--- src/rtl/cpu_pkg.sv ---
// Shared definitions for the 16-bit core: microword field positions, microcode
// geometry defaults and the microcode sequencer state encoding.
package cpu_pkg;

    localparam int UC_END                 = 0;
    localparam int UC_IMM_EXTEND_NEGATIVE = 5;
    localparam int UC_IMM_SHIFT           = 6;

    localparam int UADDR_W_DEF = 10;
    localparam int UC_W_DEF    = 28;
    localparam int PHASE_W     = 3;

    typedef enum logic [1:0] {
        UC_IDLE    = 2'd0,
        UC_EXEC    = 2'd1,
        UC_HALTED  = 2'd2,
        UC_WAITING = 2'd3
    } uc_seq_state_t;

endpackage

--- src/rtl/uc_sequencer.sv ---
// Microcode sequencer: walks one instruction's microprogram in the external ROM.
// Optional feature macro: UC_SEQ_OVERRUN_CHECK_EN (forced end at phase 7 + sticky uc_overrun).
module uc_sequencer
    import cpu_pkg::*;
#(
    parameter int UADDR_W = UADDR_W_DEF,
    parameter int UC_W    = UC_W_DEF
) (
    input  logic               clk,
    input  logic               rst_n,
    input  logic               instr_valid,
    output logic               instr_ready,
    input  logic [UADDR_W-1:0] ucode_addr,
    input  logic               halt,
    input  logic               wait_req,
    input  logic               irq,
    output logic [UADDR_W-1:0] rom_addr,
    input  logic [UC_W-1:0]    rom_data,
    output logic [UC_W-1:0]    ucommand,
    output logic [2:0]         phase,
    output logic               uc_valid,
`ifdef UC_SEQ_OVERRUN_CHECK_EN
    output logic               uc_overrun,
`endif
    output logic               halted,
    output logic               waiting
);

    localparam logic [UADDR_W-1:0] ADDR_ONE   = {{(UADDR_W-1){1'b0}}, 1'b1};
    localparam logic [UADDR_W-1:0] ADDR_EIGHT = {{(UADDR_W-4){1'b0}}, 4'd8};

    uc_seq_state_t      state_r, state_nxt_s;
    logic [UADDR_W-1:0] base_r, base_nxt_s;
    logic [2:0]         phase_r, phase_nxt_s;
    logic [UADDR_W-1:0] phase_ext_s;
    logic               uc_end_s;
    logic               final_s;
    logic               overrun_set_s;
`ifdef UC_SEQ_OVERRUN_CHECK_EN
    logic               overrun_r;
`endif

    // State, base and phase registers
    always_ff @(posedge clk or negedge rst_n) begin
        if (!rst_n) begin
            state_r <= UC_IDLE;
            base_r  <= {UADDR_W{1'b0}};
            phase_r <= 3'd0;
        end else begin
            state_r <= state_nxt_s;
            base_r  <= base_nxt_s;
            phase_r <= phase_nxt_s;
        end
    end

`ifdef UC_SEQ_OVERRUN_CHECK_EN
    // Sticky overrun flag, cleared only by reset
    always_ff @(posedge clk or negedge rst_n) begin
        if (!rst_n) begin
            overrun_r <= 1'b0;
        end else if (overrun_set_s) begin
            overrun_r <= 1'b1;
        end else begin
            overrun_r <= overrun_r;
        end
    end

    assign uc_overrun = overrun_r;
`endif

    // Final-microstep detection; phase 7 without UC_END is an overrun when checking is built in
    always_comb begin
        uc_end_s      = rom_data[UC_END];
        overrun_set_s = 1'b0;
`ifdef UC_SEQ_OVERRUN_CHECK_EN
        final_s = uc_end_s || (phase_r == 3'd7);
        if ((state_r == UC_EXEC) && !uc_end_s && (phase_r == 3'd7)) begin
            overrun_set_s = 1'b1;
        end else begin
            overrun_set_s = 1'b0;
        end
`else
        final_s = uc_end_s;
`endif
    end

    // Next-state, prefetch address and bookkeeping
    always_comb begin
        state_nxt_s = state_r;
        base_nxt_s  = base_r;
        phase_nxt_s = phase_r;
        phase_ext_s = {{(UADDR_W-3){1'b0}}, phase_r};
        // Speculative prefetch of the next microword; wraps modulo 2^UADDR_W
        rom_addr    = base_r + phase_ext_s + ADDR_ONE;
        case (state_r)
            UC_IDLE: begin
                rom_addr = ucode_addr;
                if (instr_valid) begin
                    base_nxt_s  = ucode_addr;
                    phase_nxt_s = 3'd0;
                    state_nxt_s = UC_EXEC;
                end else begin
                    state_nxt_s = UC_IDLE;
                end
            end
            UC_EXEC: begin
                if (final_s) begin
                    phase_nxt_s = 3'd0;
                    if (halt) begin
                        state_nxt_s = UC_HALTED;
                    end else if (wait_req) begin
                        state_nxt_s = UC_WAITING;
                    end else begin
                        state_nxt_s = UC_IDLE;
                    end
                end else begin
                    phase_nxt_s = phase_r + 3'd1;
                    // On a 7->0 wrap the next window of eight microwords starts at base+8
                    if (phase_r == 3'd7) begin
                        base_nxt_s = base_r + ADDR_EIGHT;
                    end else begin
                        base_nxt_s = base_r;
                    end
                end
            end
            UC_HALTED: begin
                state_nxt_s = UC_HALTED;
            end
            UC_WAITING: begin
                if (irq) begin
                    state_nxt_s = UC_IDLE;
                end else begin
                    state_nxt_s = UC_WAITING;
                end
            end
            default: begin
                state_nxt_s = UC_IDLE;
                phase_nxt_s = 3'd0;
            end
        endcase
    end

    // Status outputs decoded directly from registered state
    always_comb begin
        instr_ready = (state_r == UC_IDLE);
        uc_valid    = (state_r == UC_EXEC);
        halted      = (state_r == UC_HALTED);
        waiting     = (state_r == UC_WAITING);
        phase       = phase_r;
        if (state_r == UC_EXEC) begin
            ucommand = rom_data;
        end else begin
            ucommand = {UC_W{1'b0}};
        end
    end

endmodule

--- config.mk ---
export PLATFORM = ihp-sg13g2
export DESIGN_NAME = uc_sequencer
export DESIGN_NICKNAME = d
export VERILOG_FILES = /design/src/rtl/cpu_pkg.sv /design/src/rtl/uc_sequencer.sv
export SDC_FILE = /design/constraint.sdc
export NUM_CORES = 1
export LEC_CHECK = 0
export BUFFER_PORTS_ARGS = -buffer_cell sg13g2_buf_2
export CORE_ASPECT_RATIO = 0.9
export CORE_MARGIN = 22
export CORE_UTILIZATION = 46
export CTS_CLUSTER_DIAMETER = 120
export CTS_CLUSTER_SIZE = 6
export DETAILED_ROUTE_END_ITERATION = 12
export PLACE_DENSITY = 0.82
export SLEW_MARGIN = 10
export SYNTH_ARGS = -nofsm -noshare
export SYNTH_HDL_FRONTEND = slang
export SYNTH_SLANG_ARGS = --single-unit
--- constraint.sdc ---
create_clock -name clk -period 1.55 [get_ports clk]
set_input_delay 0.155 -clock clk [delete_from_list [all_inputs] [get_ports clk]]
set_output_delay 0.155 -clock clk [all_outputs]
set_load 0.02 [all_outputs]
# Word-level counts from Yosys, hierarchy flattened
# Index checks and enable logic that the tools add are counted.
# Widths: inputs -> output; s select.
# classes
reduce_logical	4
mux	15
n_eq_ne	8
addsub	4
# op_table
operator	count
$mux 10	4
$mux 28	1
$pmux 10 s2	1
$add 10x1->10 const B	1
$add 10x3->10	1
$add 10x4->10 const B	1
$mux 2	4
$pmux 2 s4	1
$mux 3	2
$ne 2x2->1 const B	3
$pmux 3 s2	1
$eq 2x2->1 const B	2
$reduce_and 4->1	1
$add 3x1->3 const B	1
$eq 3x3->1 const B	1
$eq 2x1->1 const B	1
$logic_not 2->1	1
$ne 2x1->1 const B	1
$reduce_and 2->1	1
$reduce_bool 2->1	1
$mux 1	1
# totals
in_bits	44
wordCells	34
ff_bits	15
out_inout_bits	45

# Longest topological paths before layout
# Gate-level depths: netlist of the first run.
# depth
ltp_word	4
ltp_mapped	7
mapped_depth_nobuf	5

# Least setup slack after synthesis of the first run
# No wires, ideal clock.
# synth_path
path_type	register to output
start	register phase_r[0] (netlist: phase[0])
end	output rom_addr[4]
arrival_time_ns	1.106
stages_incl_launch_ff	8
setup_slack_ns	0.289
cell_sequence	dfrbpq_1 -> buf_16 -> o21ai_1 -> a221oi_1 -> buf_4 -> o21ai_1 -> xnor2_1 -> o21ai_1
# synth_between
elab_chain_len	3
# synth_lines
element	line_no	rtl
start, declared	uc_sequencer.sv:34	logic [2:0] phase_r, phase_nxt_s;
start signal, assigned	uc_sequencer.sv:52	phase_r <= phase_nxt_s;
$add 10x3->10	uc_sequencer.sv:94	rom_addr = base_r + phase_ext_s + ADDR_ONE;
$add 10x1->10	uc_sequencer.sv:94	
$mux 10	uc_sequencer.sv:95	case (state_r)
end, declared	uc_sequencer.sv:17	output logic [UADDR_W-1:0] rom_addr,
# Every way passes these cells.

# Worst setup path in the final report of the first run
# layout_path
start	register phase_r[0] (netlist: phase[0])
end	output rom_addr[5]
# Same word-level chain as after synthesis.

==> results of run 1 <==
-- power by group --
group / internal [uW] / switching, uW
logic: 691 / 927
registers: 763 / 125
clock network: 120 / 96.7
-- cell usage in the layout (no fill, tap or decap), types with 8 or more instances in the layout --
cell      instances
a21oi_1          10
and2_1           34
buf_1            13
buf_2            89
dfrbpq_1         15
inv_1            13
nand2_1          14
nor2_1            8
o21ai_1          25
-- registers in the layout, summed over array words and instances (netlist names) --
name	count
base_r	10
phase	3
state_r	2
-- worst reg2reg max path, delay by kind of cell, from the launching register on --
kind / cells / stage delay, ns
AOI/OAI and AO/OA: 1 / 0.21
buffers and inverters: 1 / 0.15
DFF: 1 / 0.24
muxes: 1 / 0.17
and+or+nand+nor: 3 / 0.38
-- cell families after synthesis --
group,Yosys count,share of synthesized area
AND/OR/NAND/NOR,84,0.326
XOR/XNOR,11,0.0686
flip-flops,15,0.316
AO/OA/AOI/OAI,41,0.166
buffers and inverters,21,0.0772
multiplexers,6,0.0468
-- stage by stage --
stage | worst slack (ns) | instances | util | power [uW]
after global placement | 0.316 | 271 | 0.647 | 2490
after global routing | 0.0360 | 277 | 0.664 | 2910
final | 0.129 | 277 | 0.664 | 2720
after floorplan | 0.289 | 178 | - | 1980
after CTS | 0.0966 | 277 | 0.663 | 2740
after detailed placement | 0.304 | 271 | 0.647 | 2510
-- worst paths after layout --
path / end / slack, ns / depth (start not counted) / from
worst min register to register: base_r[7] / 0.33 / 2 / base_r[7]
worst min-delay path: base_r[2] / 0.13 / 3 / ucode_addr[2]
min in group asynchronous: base_r[7] / 0.23 / 1 / rst_n
worst max-delay path: rom_addr[5] / 0.13 / 7 / phase[0]
worst max register to register: base_r[3] / 0.28 / 6 / phase[0]
max in group asynchronous: base_r[5] / 1.03 / 2 / rst_n
-- routing by layer --
metal	part of all wire	GRT usage	vias up
Metal1	-	-	808
Metal2	0.63	0.200	650
Metal3	0.36	0.0946	19
Metal4	0.012	0	0
Metal5	0	0	-
-- cell type report --
class	instances	area, um^2
Fill cell	280	1620
Multi-Input combinational cell	142	1410
Timing Repair Buffer	102	902
Sequential cell	15	735
Clock buffer	5	72.6
Inverter	12	65.3
Clock inverter	1	5.44
==> summary.md, run 1 <==
| Metric | Value |
|---|---|
| Root buffer cell | `buf_4` |
| Clk sinks | `15` |
| Num ports | `89` |
| Metal3 WL | `2400 um` |
| Most used cell, CP | `o21ai_1` |
| Max_slew headroom | `0.911` |
| Worst-path cell chain | `o21ai_1, a221oi_1, buf_2, o21ai_1, xor2_1, o21ai_1, buf_2` |
| # Taps | `0` |
| CORE AREA | `4810 um^2` |
| DRC viols | `0` |
| Syn nets | `222` |
| Final period utilization | `0.917` |
| Gp weighted congestion | `0.520` |
| Type of the tightest min-delay check | `in2reg` |
| CP Class | `reg2out` |
| Die ar. | `13300 um^2` |
| Power Density | `853 nW/um^2` |
| Cell with the most instances after synthesis | `and2_1` |
| Final Skew | `0.00342 ns` |
| Seq/Total Area, Yosys | `0.316` |
| Leak | `0.117 uW` |
| Largest net degree at the start of global routing | `9` |
| Run status | `finished, final reports clean` |
| Final hold violations | `0` |
| Cell variety after synth | `28` |
| Initial Util | `0.484` |
| Number of synthesized register bits | `15` |
| Initial antenna violation count | `0` |
| Clock transition at path regs | `0.04 ns` |
| GRT overflow | `0` |
| Worst Tran Pin Value | `0.224 ns` |
| Post-CTS setup repair buffer count | `0` |
| CTS H-Tree Depth | `2` |
| Avg Cell Area, Syn | `13.1 um^2` |
| Dpl hpwl | `5660 um` |
| Routed Antenna Nets | `0` |
| TritonCTS clock tree | `done` |
| Tmin final | `1.42 ns` |
| Cell Area, Synth | `2330 um^2` |
| Port Buffers | `88` |
| Unrepaired setup endpoints after global routing | `no` |
| Max Root-Sink Buffers | `2` |
| Post-synth top area cell | `dfrbpq_1` |
| Worst vdd ir | `0.00654 V` |
| CP Data Arrival Time | `1.27 ns` |
| DR WL Metal4 | `83 um` |
| CP Max Fanout | `7` |
| Nets | `322` |
| Number of diodes | `0` |
| Layout cell share with drive strength beyond 1 | `0.357` |
| Final wirelength | `6680 um` |
| Sum of routed wire segments on Metal2 | `4200 um` |
| CP peak stage delay | `0.24 ns` |
| Crit start category | `flop` |
| Setup violators final | `0` |
| Synthesis Warnings | `1` |
| Drt wl/cell | `24.1 um` |
| First drt pass iteration count | `4` |
| CP required | `1.39 ns` |
| Post_cts resized | `0` |
| Worst Path Buf+Inv | `2` |
| Final TNS setup | `0 ns` |
| Most used DFF post-synth | `dfrbpq_1` |
| Top-area cell type share of the netlist area | `0.316` |
| Synth top area cells | `dfrbpq_1 32%, and2_1 13%, o21ai_1 9.7%, mux2_1 4.7%, nand2_1 4.4%` |
| First-pass GRT wire length | `10100 um` |
| Slowest CP cell | `dfrbpq_1` |
| Vias after detailed routing | `1477` |
| Gr usage total | `0.0702` |
| Fmax | `704 MHz` |
| DRT iter0 DRCs | `74` |
| DIE WIDTH | `119 um` |
| Die height | `111 um` |
| CTS Buf Count | `5` |
| Cell area after layout | `3190 um^2` |
| Commonest cells post-synth | `34 x and2_1, 25 x o21ai_1, 15 x dfrbpq_1, 14 x nand2_1, 12 x inv_1` |
| Drt via density | `5.33` |
| Mapped Cells | `178` |
| Max-slew violation count | `0` |
| Crit path max-delay family | `compound AO/OA/AOI/OAI gates` |
| Max-fanout violation count | `0` |
| Vias in the first global route | `1482` |
| Worst Setup End Kind | `output port` |
| Max-Cap Viols | `0` |
| Worst hold slack | `0.134 ns` |
| FP Rows | `17` |
| Clk Latency, worst-skew pair | `0.19 ns` |
| Hold buffers post-CTS | `0` |
| Placed Area | `3110 um^2` |
| Layout area overhead | `37.2%` |
No activity file was read; power rests on OpenSTA's default activity.
==> run 2: changes to the inputs <==
--- a/config.mk
+++ b/config.mk
@@ -17,3 +17,4 @@
 export SYNTH_ARGS = -nofsm -noshare
 export SYNTH_HDL_FRONTEND = slang
 export SYNTH_SLANG_ARGS = --single-unit
+export TNS_END_PERCENT = 5
==> constraint.sdc (replaced) <==
create_clock -name clk -period 1.55 [get_ports clk]
set_input_delay 0.155 -clock clk [delete_from_list [all_inputs] [get_ports clk]]
set_output_delay 0.155 -clock clk [all_outputs]
set_load 0.005 [all_outputs]
==> run 2 against run 1 <==
Clock skew is 0.0019 ns lower; critical path depth stayed put; global-route usage hardly changed; sequential power hardly changed; power is 8.7% lower.
==> summary.md, run 2 (synthesis results as in run 1) <==
| Metric | Value |
|---|---|
| Run status | `finished, final reports clean (unchanged)` |
| Largest net degree at the start of global routing | `9 (unchanged)` |
| Dpl hpwl | `5740 um (was 5660 um)` |
| Post-CTS setup repair buffer count | `0 (unchanged)` |
| Flop2flop setup slack | `0.35 ns (was 0.28 ns)` |
| CP required | `1.39 ns (about the same)` |
| Worst Setup End Kind | `output port (unchanged)` |
| Worst vdd ir | `0.00609 V (was 0.00654 V)` |
| Initial antenna violation count | `0 (unchanged)` |
| Vias after detailed routing | `1463 (was 1477)` |
| CTS Buf Count | `5 (unchanged)` |
| GRT overflow | `0 (unchanged)` |
| Routed Antenna Nets | `0 (unchanged)` |
| Sum of routed wire segments on Metal2 | `4170 um (was 4200 um)` |
| Final hold violations | `0 (unchanged)` |
| Fmax | `732 MHz (was 704 MHz)` |
| CP Class | `reg2out (unchanged)` |
| Clock transition at path regs | `0.04 ns (about the same)` |
| Drt wl/cell | `23.6 um (was 24.1 um)` |
| Worst Tran Pin Value | `0.227 ns (was 0.224 ns)` |
| Num ports | `89 (unchanged)` |
| Max-Cap Viols | `0 (unchanged)` |
| Post-Place Cells | `275 (was 271)` |
| Final Non-Filler Cells | `281 (was 277)` |
| Reg-to-reg endpoint | `base_r[3] (unchanged)` |
| Tmin final | `1.37 ns (was 1.42 ns)` |
| CORE AREA | `4810 um^2 (unchanged)` |
| Die ar. | `13300 um^2 (unchanged)` |
| Root buffer cell | `buf_4 (unchanged)` |
| Commonest non-fill, non-tap cells in the layout | `89 x buf_2, 34 x and2_1, 25 x o21ai_1, 17 x buf_1, 14 x nand2_1 (was 89 x buf_2, 34 x and2_1, 25 x o21ai_1, 15 x dfrbpq_1, 14 x nand2_1)` |
| Setup violators final | `0 (unchanged)` |
| Hold Crit Start | `ucode_addr[2] (unchanged)` |
| Max-slew violation count | `0 (unchanged)` |
| Max Root-Sink Buffers | `2 (unchanged)` |
| Worst Slack Setup Final | `0.184 ns (was 0.129 ns)` |
| First drt pass iteration count | `4 (unchanged)` |
| # Taps | `0 (unchanged)` |
| Leak | `0.118 uW (was 0.117 uW)` |
| Final wirelength | `6630 um (was 6680 um)` |
| CP Max Fanout | `7 (unchanged)` |
| CTS H-Tree Depth | `2 (unchanged)` |
| Metal3 WL | `2400 um (about the same)` |
| DP Worst Slack | `0.329 ns (was 0.304 ns)` |
| Power Density | `771 nW/um^2 (was 853 nW/um^2)` |
| Crit start category | `flop (unchanged)` |
| Clk sinks | `15 (unchanged)` |
| Total power | `2490 uW (was 2720 uW)` |
| Max_slew headroom | `0.910 (was 0.911)` |
| Unrepaired setup endpoints after global routing | `no (unchanged)` |
| Gr usage total | `0.0705 (was 0.0702)` |
| Final Core Density | `0.670 (was 0.664)` |
| Layout cell share with drive strength beyond 1 | `0.359 (was 0.357)` |
| Vias in the first global route | `1521 (was 1482)` |
| Initial Util | `0.484 (unchanged)` |
| Final TNS setup | `0 ns (unchanged)` |
| Largest register FFs | `10 (unchanged)` |
| DR WL Metal4 | `55 um (was 83 um)` |
| Final Skew | `0.00151 ns (was 0.00342 ns)` |
| Reg2reg start | `phase[2] (was phase[0])` |
| Clk Latency, worst-skew pair | `0.18 ns (was 0.19 ns)` |
| Final period utilization | `0.881 (was 0.917)` |
| DIE WIDTH | `119 um (unchanged)` |
| Gp weighted congestion | `0.520 (about the same)` |
| Port Buffers | `88 (unchanged)` |
| DRT iter0 DRCs | `68 (was 74)` |
| Biggest register | `base_r (unchanged)` |
| Hold endpoint | `base_r[2] (unchanged)` |
| Fill cell count | `264 (was 280)` |
| Most common cell after layout, fill and taps aside | `buf_2 (unchanged)` |
| CP Data Arrival Time | `1.21 ns (was 1.27 ns)` |
| DRC viols | `0 (unchanged)` |
| Die height | `111 um (unchanged)` |
| Number of diodes | `0 (unchanged)` |
| Layout area overhead | `38.6% (was 37.2%)` |
| First-pass GRT wire length | `10200 um (was 10100 um)` |
| Worst Hold Depth | `3 (unchanged)` |
| TritonCTS clock tree | `done (unchanged)` |
| FP Rows | `17 (unchanged)` |
| Type of the tightest min-delay check | `in2reg (unchanged)` |
| Nets | `326 (was 322)` |
| R2R cell count | `6 (unchanged)` |
| Max-fanout violation count | `0 (unchanged)` |
| Drt via density | `5.21 (was 5.33)` |
==> run 2: cell types whose count changed in the layout (fill, tap and decap cells not counted), sizes merged <==
| cell | previous run | this run |
|---|---|---|
| buf | 107 | 111 |
==> run 2: worst max path at each step <==
stage / start / endpoint / depth (start not counted)
after floorplan: phase[0] / base_r[3] / 6
after global placement: phase[0] / rom_addr[5] / 7
after detailed placement: phase[1] / rom_addr[6] / 7
after CTS: phase[1] / rom_addr[6] / 7
after global routing: base_r[0] / rom_addr[4] / 7
final: base_r[0] / rom_addr[5] / 7
==> run 2: repair_timing <==
action,CTS,global route
hold buffers,0,0
resized for setup,0,3
endpoints found under the setup margin,0,6
==> run 2: layout make-up <==
type                            count  area, um^2  share of cell area
Clock buffer                        5        72.6              0.0225
Multi-Input combinational cell    142        1410               0.438
Inverter                           12        65.3              0.0202
Timing Repair Buffer              106         931               0.289
Sequential cell                    15         738               0.229
Clock inverter                      1        5.44             0.00169
==> run 2: report_power, final <==
group | internal (uW) | switching (uW)
combinational | 697 | 683
sequential | 766 | 123
clock | 120 | 96.1
total | 1580 | 902
==> run 2: per-layer routing <==
metal | part of all wire | up-vias | track usage
Metal4 | 0.0083 | 0 | 0
Metal2 | 0.63 | 632 | 0.200
Metal3 | 0.36 | 18 | 0.0957
Metal5 | 0 | - | 0
Metal1 | - | 813 | -
==> run 2: worst max-delay path, cell delays in order, from the launching register on <==
cell and delay (ns):
dfrbpq_1 0.23, o21ai_1 0.09, a221oi_1 0.15, buf_2 0.15, o21ai_1 0.09, xor2_1 0.10
o21ai_1 0.11, buf_2 0.11
==> run 2: metrics by stage <==
step | hold slack [ns] | cell area [um^2]
3_3_place_gp | 0.318 | 3140
5_1_grt | 0.144 | 3230
6_report | 0.138 | 3230
3_5_place_dp | 0.322 | 3140
2_1_floorplan | 0.251 | 2330
4_1_cts | 0.134 | 3220
==> run 3: changes to the inputs <==
--- a/config.mk
+++ b/config.mk
@@ -8,11 +8,11 @@
 export BUFFER_PORTS_ARGS = -buffer_cell sg13g2_buf_2
 export CORE_ASPECT_RATIO = 0.9
 export CORE_MARGIN = 22
-export CORE_UTILIZATION = 46
+export CORE_UTILIZATION = 49
 export CTS_CLUSTER_DIAMETER = 120
 export CTS_CLUSTER_SIZE = 6
 export DETAILED_ROUTE_END_ITERATION = 12
-export PLACE_DENSITY = 0.82
+export PLACE_DENSITY = 0.87
 export SLEW_MARGIN = 10
 export SYNTH_ARGS = -nofsm -noshare
 export SYNTH_HDL_FRONTEND = slang
==> constraint.sdc (replaced) <==
create_clock -name clk -period 1.65 [get_ports clk]
set_input_delay 0.165 -clock clk [delete_from_list [all_inputs] [get_ports clk]]
set_output_delay 0.165 -clock clk [all_outputs]
set_load 0.005 [all_outputs]
==> run 3 against run 2 <==
Sequential power down 5.1%; largest power group unchanged; clock skew up 0.0021 ns; sequential cell count unchanged; register-to-register slack better by 0.03 ns; combinational power down 8%; worst hold slack better by 0.016 ns; first-iteration DRC count up 43%; wire length up 0.97%; power down 6.9%; via count up 2.7%.
==> summary.md, run 3 (synthesis results as in run 1) <==
| Metric | Value |
|---|---|
| Run status | `finished, final reports clean (unchanged)` |
| GRT overflow | `0 (unchanged)` |
| Layout area overhead | `37.1% (was 38.6%)` |
| Largest register FFs | `10 (unchanged)` |
| Final period utilization | `0.897` |
| First drt pass iteration count | `4 (unchanged)` |
| Reg2reg start | `phase[0] (was phase[2])` |
| Power Density | `725 nW/um^2 (was 771 nW/um^2)` |
| FP Rows | `17 (unchanged)` |
| Max_slew headroom | `0.906 (was 0.910)` |
| Die height | `109 um (was 111 um)` |
| Fill cell count | `248 (was 264)` |
| Type of the tightest min-delay check | `in2reg (unchanged)` |
| Gr usage total | `0.0728 (was 0.0705)` |
| Unrepaired setup endpoints after global routing | `no (unchanged)` |
| DRC viols | `0 (unchanged)` |
| Clock transition at path regs | `0.03 ns (was 0.04 ns)` |
| Initial Util | `0.500 (was 0.484)` |
| Biggest register | `base_r (unchanged)` |
| Number of diodes | `0 (unchanged)` |
| Worst hold slack | `0.154 ns (was 0.138 ns)` |
| Worst Tran Pin Value | `0.235 ns (was 0.227 ns)` |
| CP Max Fanout | `7 (unchanged)` |
| Hold endpoint | `base_r[2] (unchanged)` |
| Tmin final | `1.48 ns` |
| CP Data Arrival Time | `1.31 ns (was 1.21 ns)` |
| Max Root-Sink Buffers | `2 (unchanged)` |
| CP Class | `reg2out (unchanged)` |
| Post-CTS setup repair buffer count | `0 (unchanged)` |
| TritonCTS clock tree | `done (unchanged)` |
| Layout cell share with drive strength beyond 1 | `0.354 (was 0.359)` |
| Flop2flop setup slack | `0.38 ns (was 0.35 ns)` |
| Most common cell after layout, fill and taps aside | `buf_2 (unchanged)` |
| Hold Crit Start | `ucode_addr[2] (unchanged)` |
| Commonest non-fill, non-tap cells in the layout | `88 x buf_2, 34 x and2_1, 25 x o21ai_1, 15 x dfrbpq_1 (was 89 x buf_2, 34 x and2_1, 25 x o21ai_1, 17 x buf_1, 14 x nand2_1)` |
| Die ar. | `12800 um^2 (was 13300 um^2)` |
| Root buffer cell | `buf_4 (unchanged)` |
| Max-Cap Viols | `0 (unchanged)` |
| Post_cts resized | `0 (unchanged)` |
| Final TNS setup | `0 ns (unchanged)` |
| Leak | `0.111 uW (was 0.118 uW)` |
| Final wirelength | `6690 um (was 6630 um)` |
| Hold buffers post-CTS | `0 (unchanged)` |
| Vias in the first global route | `1463 (was 1521)` |
| Max-fanout violation count | `0 (unchanged)` |
| Final Skew | `0.00363 ns (was 0.00151 ns)` |
| DRT iter0 DRCs | `97 (was 68)` |
| Worst Setup End Kind | `output port (unchanged)` |
| CTS Buf Count | `5 (unchanged)` |
| Worst vdd ir | `0.00538 V (was 0.00609 V)` |
| Worst Hold Depth | `3 (unchanged)` |
| # Taps | `0 (unchanged)` |
| CORE AREA | `4660 um^2 (was 4810 um^2)` |
| Vias after detailed routing | `1502 (was 1463)` |
| Max-slew violation count | `0 (unchanged)` |
| Nets | `322 (was 326)` |
| Port Buffers | `88 (unchanged)` |
| DIE WIDTH | `117 um (was 119 um)` |
| Final hold violations | `0 (unchanged)` |
| Gp weighted congestion | `0.540 (was 0.520)` |
| Drt via density | `5.42 (was 5.21)` |
| R2R cell count | `6 (unchanged)` |
| Dpl hpwl | `5670 um (was 5740 um)` |
| CTS H-Tree Depth | `2 (unchanged)` |
| Largest net degree at the start of global routing | `9 (unchanged)` |
| Clk Latency, worst-skew pair | `0.18 ns (about the same)` |
| Drt wl/cell | `24.2 um (was 23.6 um)` |
| Clk sinks | `15 (unchanged)` |
| First-pass GRT wire length | `10200 um (about the same)` |
| Fmax | `676 MHz` |
| Initial antenna violation count | `0 (unchanged)` |
| Setup violators final | `0 (unchanged)` |
| CP required | `1.48 ns (was 1.39 ns)` |
| Num ports | `89 (unchanged)` |
| Routed Antenna Nets | `0 (unchanged)` |
| Crit start category | `flop (unchanged)` |
| Reg-to-reg endpoint | `base_r[3] (unchanged)` |
| Final Core Density | `0.685 (was 0.670)` |
[run 3: changes by cell type in the layout (fill, tap and decap cells not counted)]
cell / before / now
dfrbpq_1: 13 / 15
dfrbpq_2: 2 / 0
buf_2: 89 / 88
buf_1: 17 / 14
[run 3: stage by stage]
stage	worst slack [ns]	cells	cell area (um^2)	total power (uW)
2_1_floorplan	0.548	178	2330	1630
3_3_place_gp	0.418	271	3110	2090
3_5_place_dp	0.398	271	3110	2120
4_1_cts	0.180	277	3190	2330
5_1_grt	0.00772	277	3190	2490
6_report	0.170	277	3190	2310
[run 3: layout make-up]
| type | count | area (um^2) | area share |
|---|---|---|---|
| Inverter | 12 | 65.3 | 0.0205 |
| Sequential cell | 15 | 735 | 0.230 |
| Clock buffer | 5 | 72.6 | 0.0227 |
| Timing Repair Buffer | 102 | 900 | 0.282 |
| Clock inverter | 1 | 5.44 | 0.00171 |
| Multi-Input combinational cell | 142 | 1410 | 0.443 |
[run 3: critical path: stages, from the launching register on]
cell      delay [ns]
dfrbpq_1        0.24
o21ai_1         0.12
a221oi_1        0.14
buf_1           0.20
o21ai_1         0.12
xor2_1          0.11
o21ai_1         0.10
buf_2           0.10
[run 3: worst max path at each step]
stage,to,cells after the start,start
global route,rom_addr[4],7,phase[2]
CTS,rom_addr[5],7,phase[0]
finish,rom_addr[5],7,phase[0]
global placement,rom_addr[5],7,phase[2]
floorplan,rom_addr[4],7,phase[0]
detailed placement,rom_addr[4],7,phase[0]
[run 3: report_power, final]
group	switching, uW	internal (uW)
combinational	629	641
sequential	128	717
clock	86.6	113
[run 3: per-layer routing]
layer | wire (um) | GRT usage | part of all wire
Metal2 | 4090 | 0.218 | 0.61
Metal5 | 0 | 0 | 0
Metal4 | 210 | 0.00112 | 0.031
Metal3 | 2390 | 0.0899 | 0.36
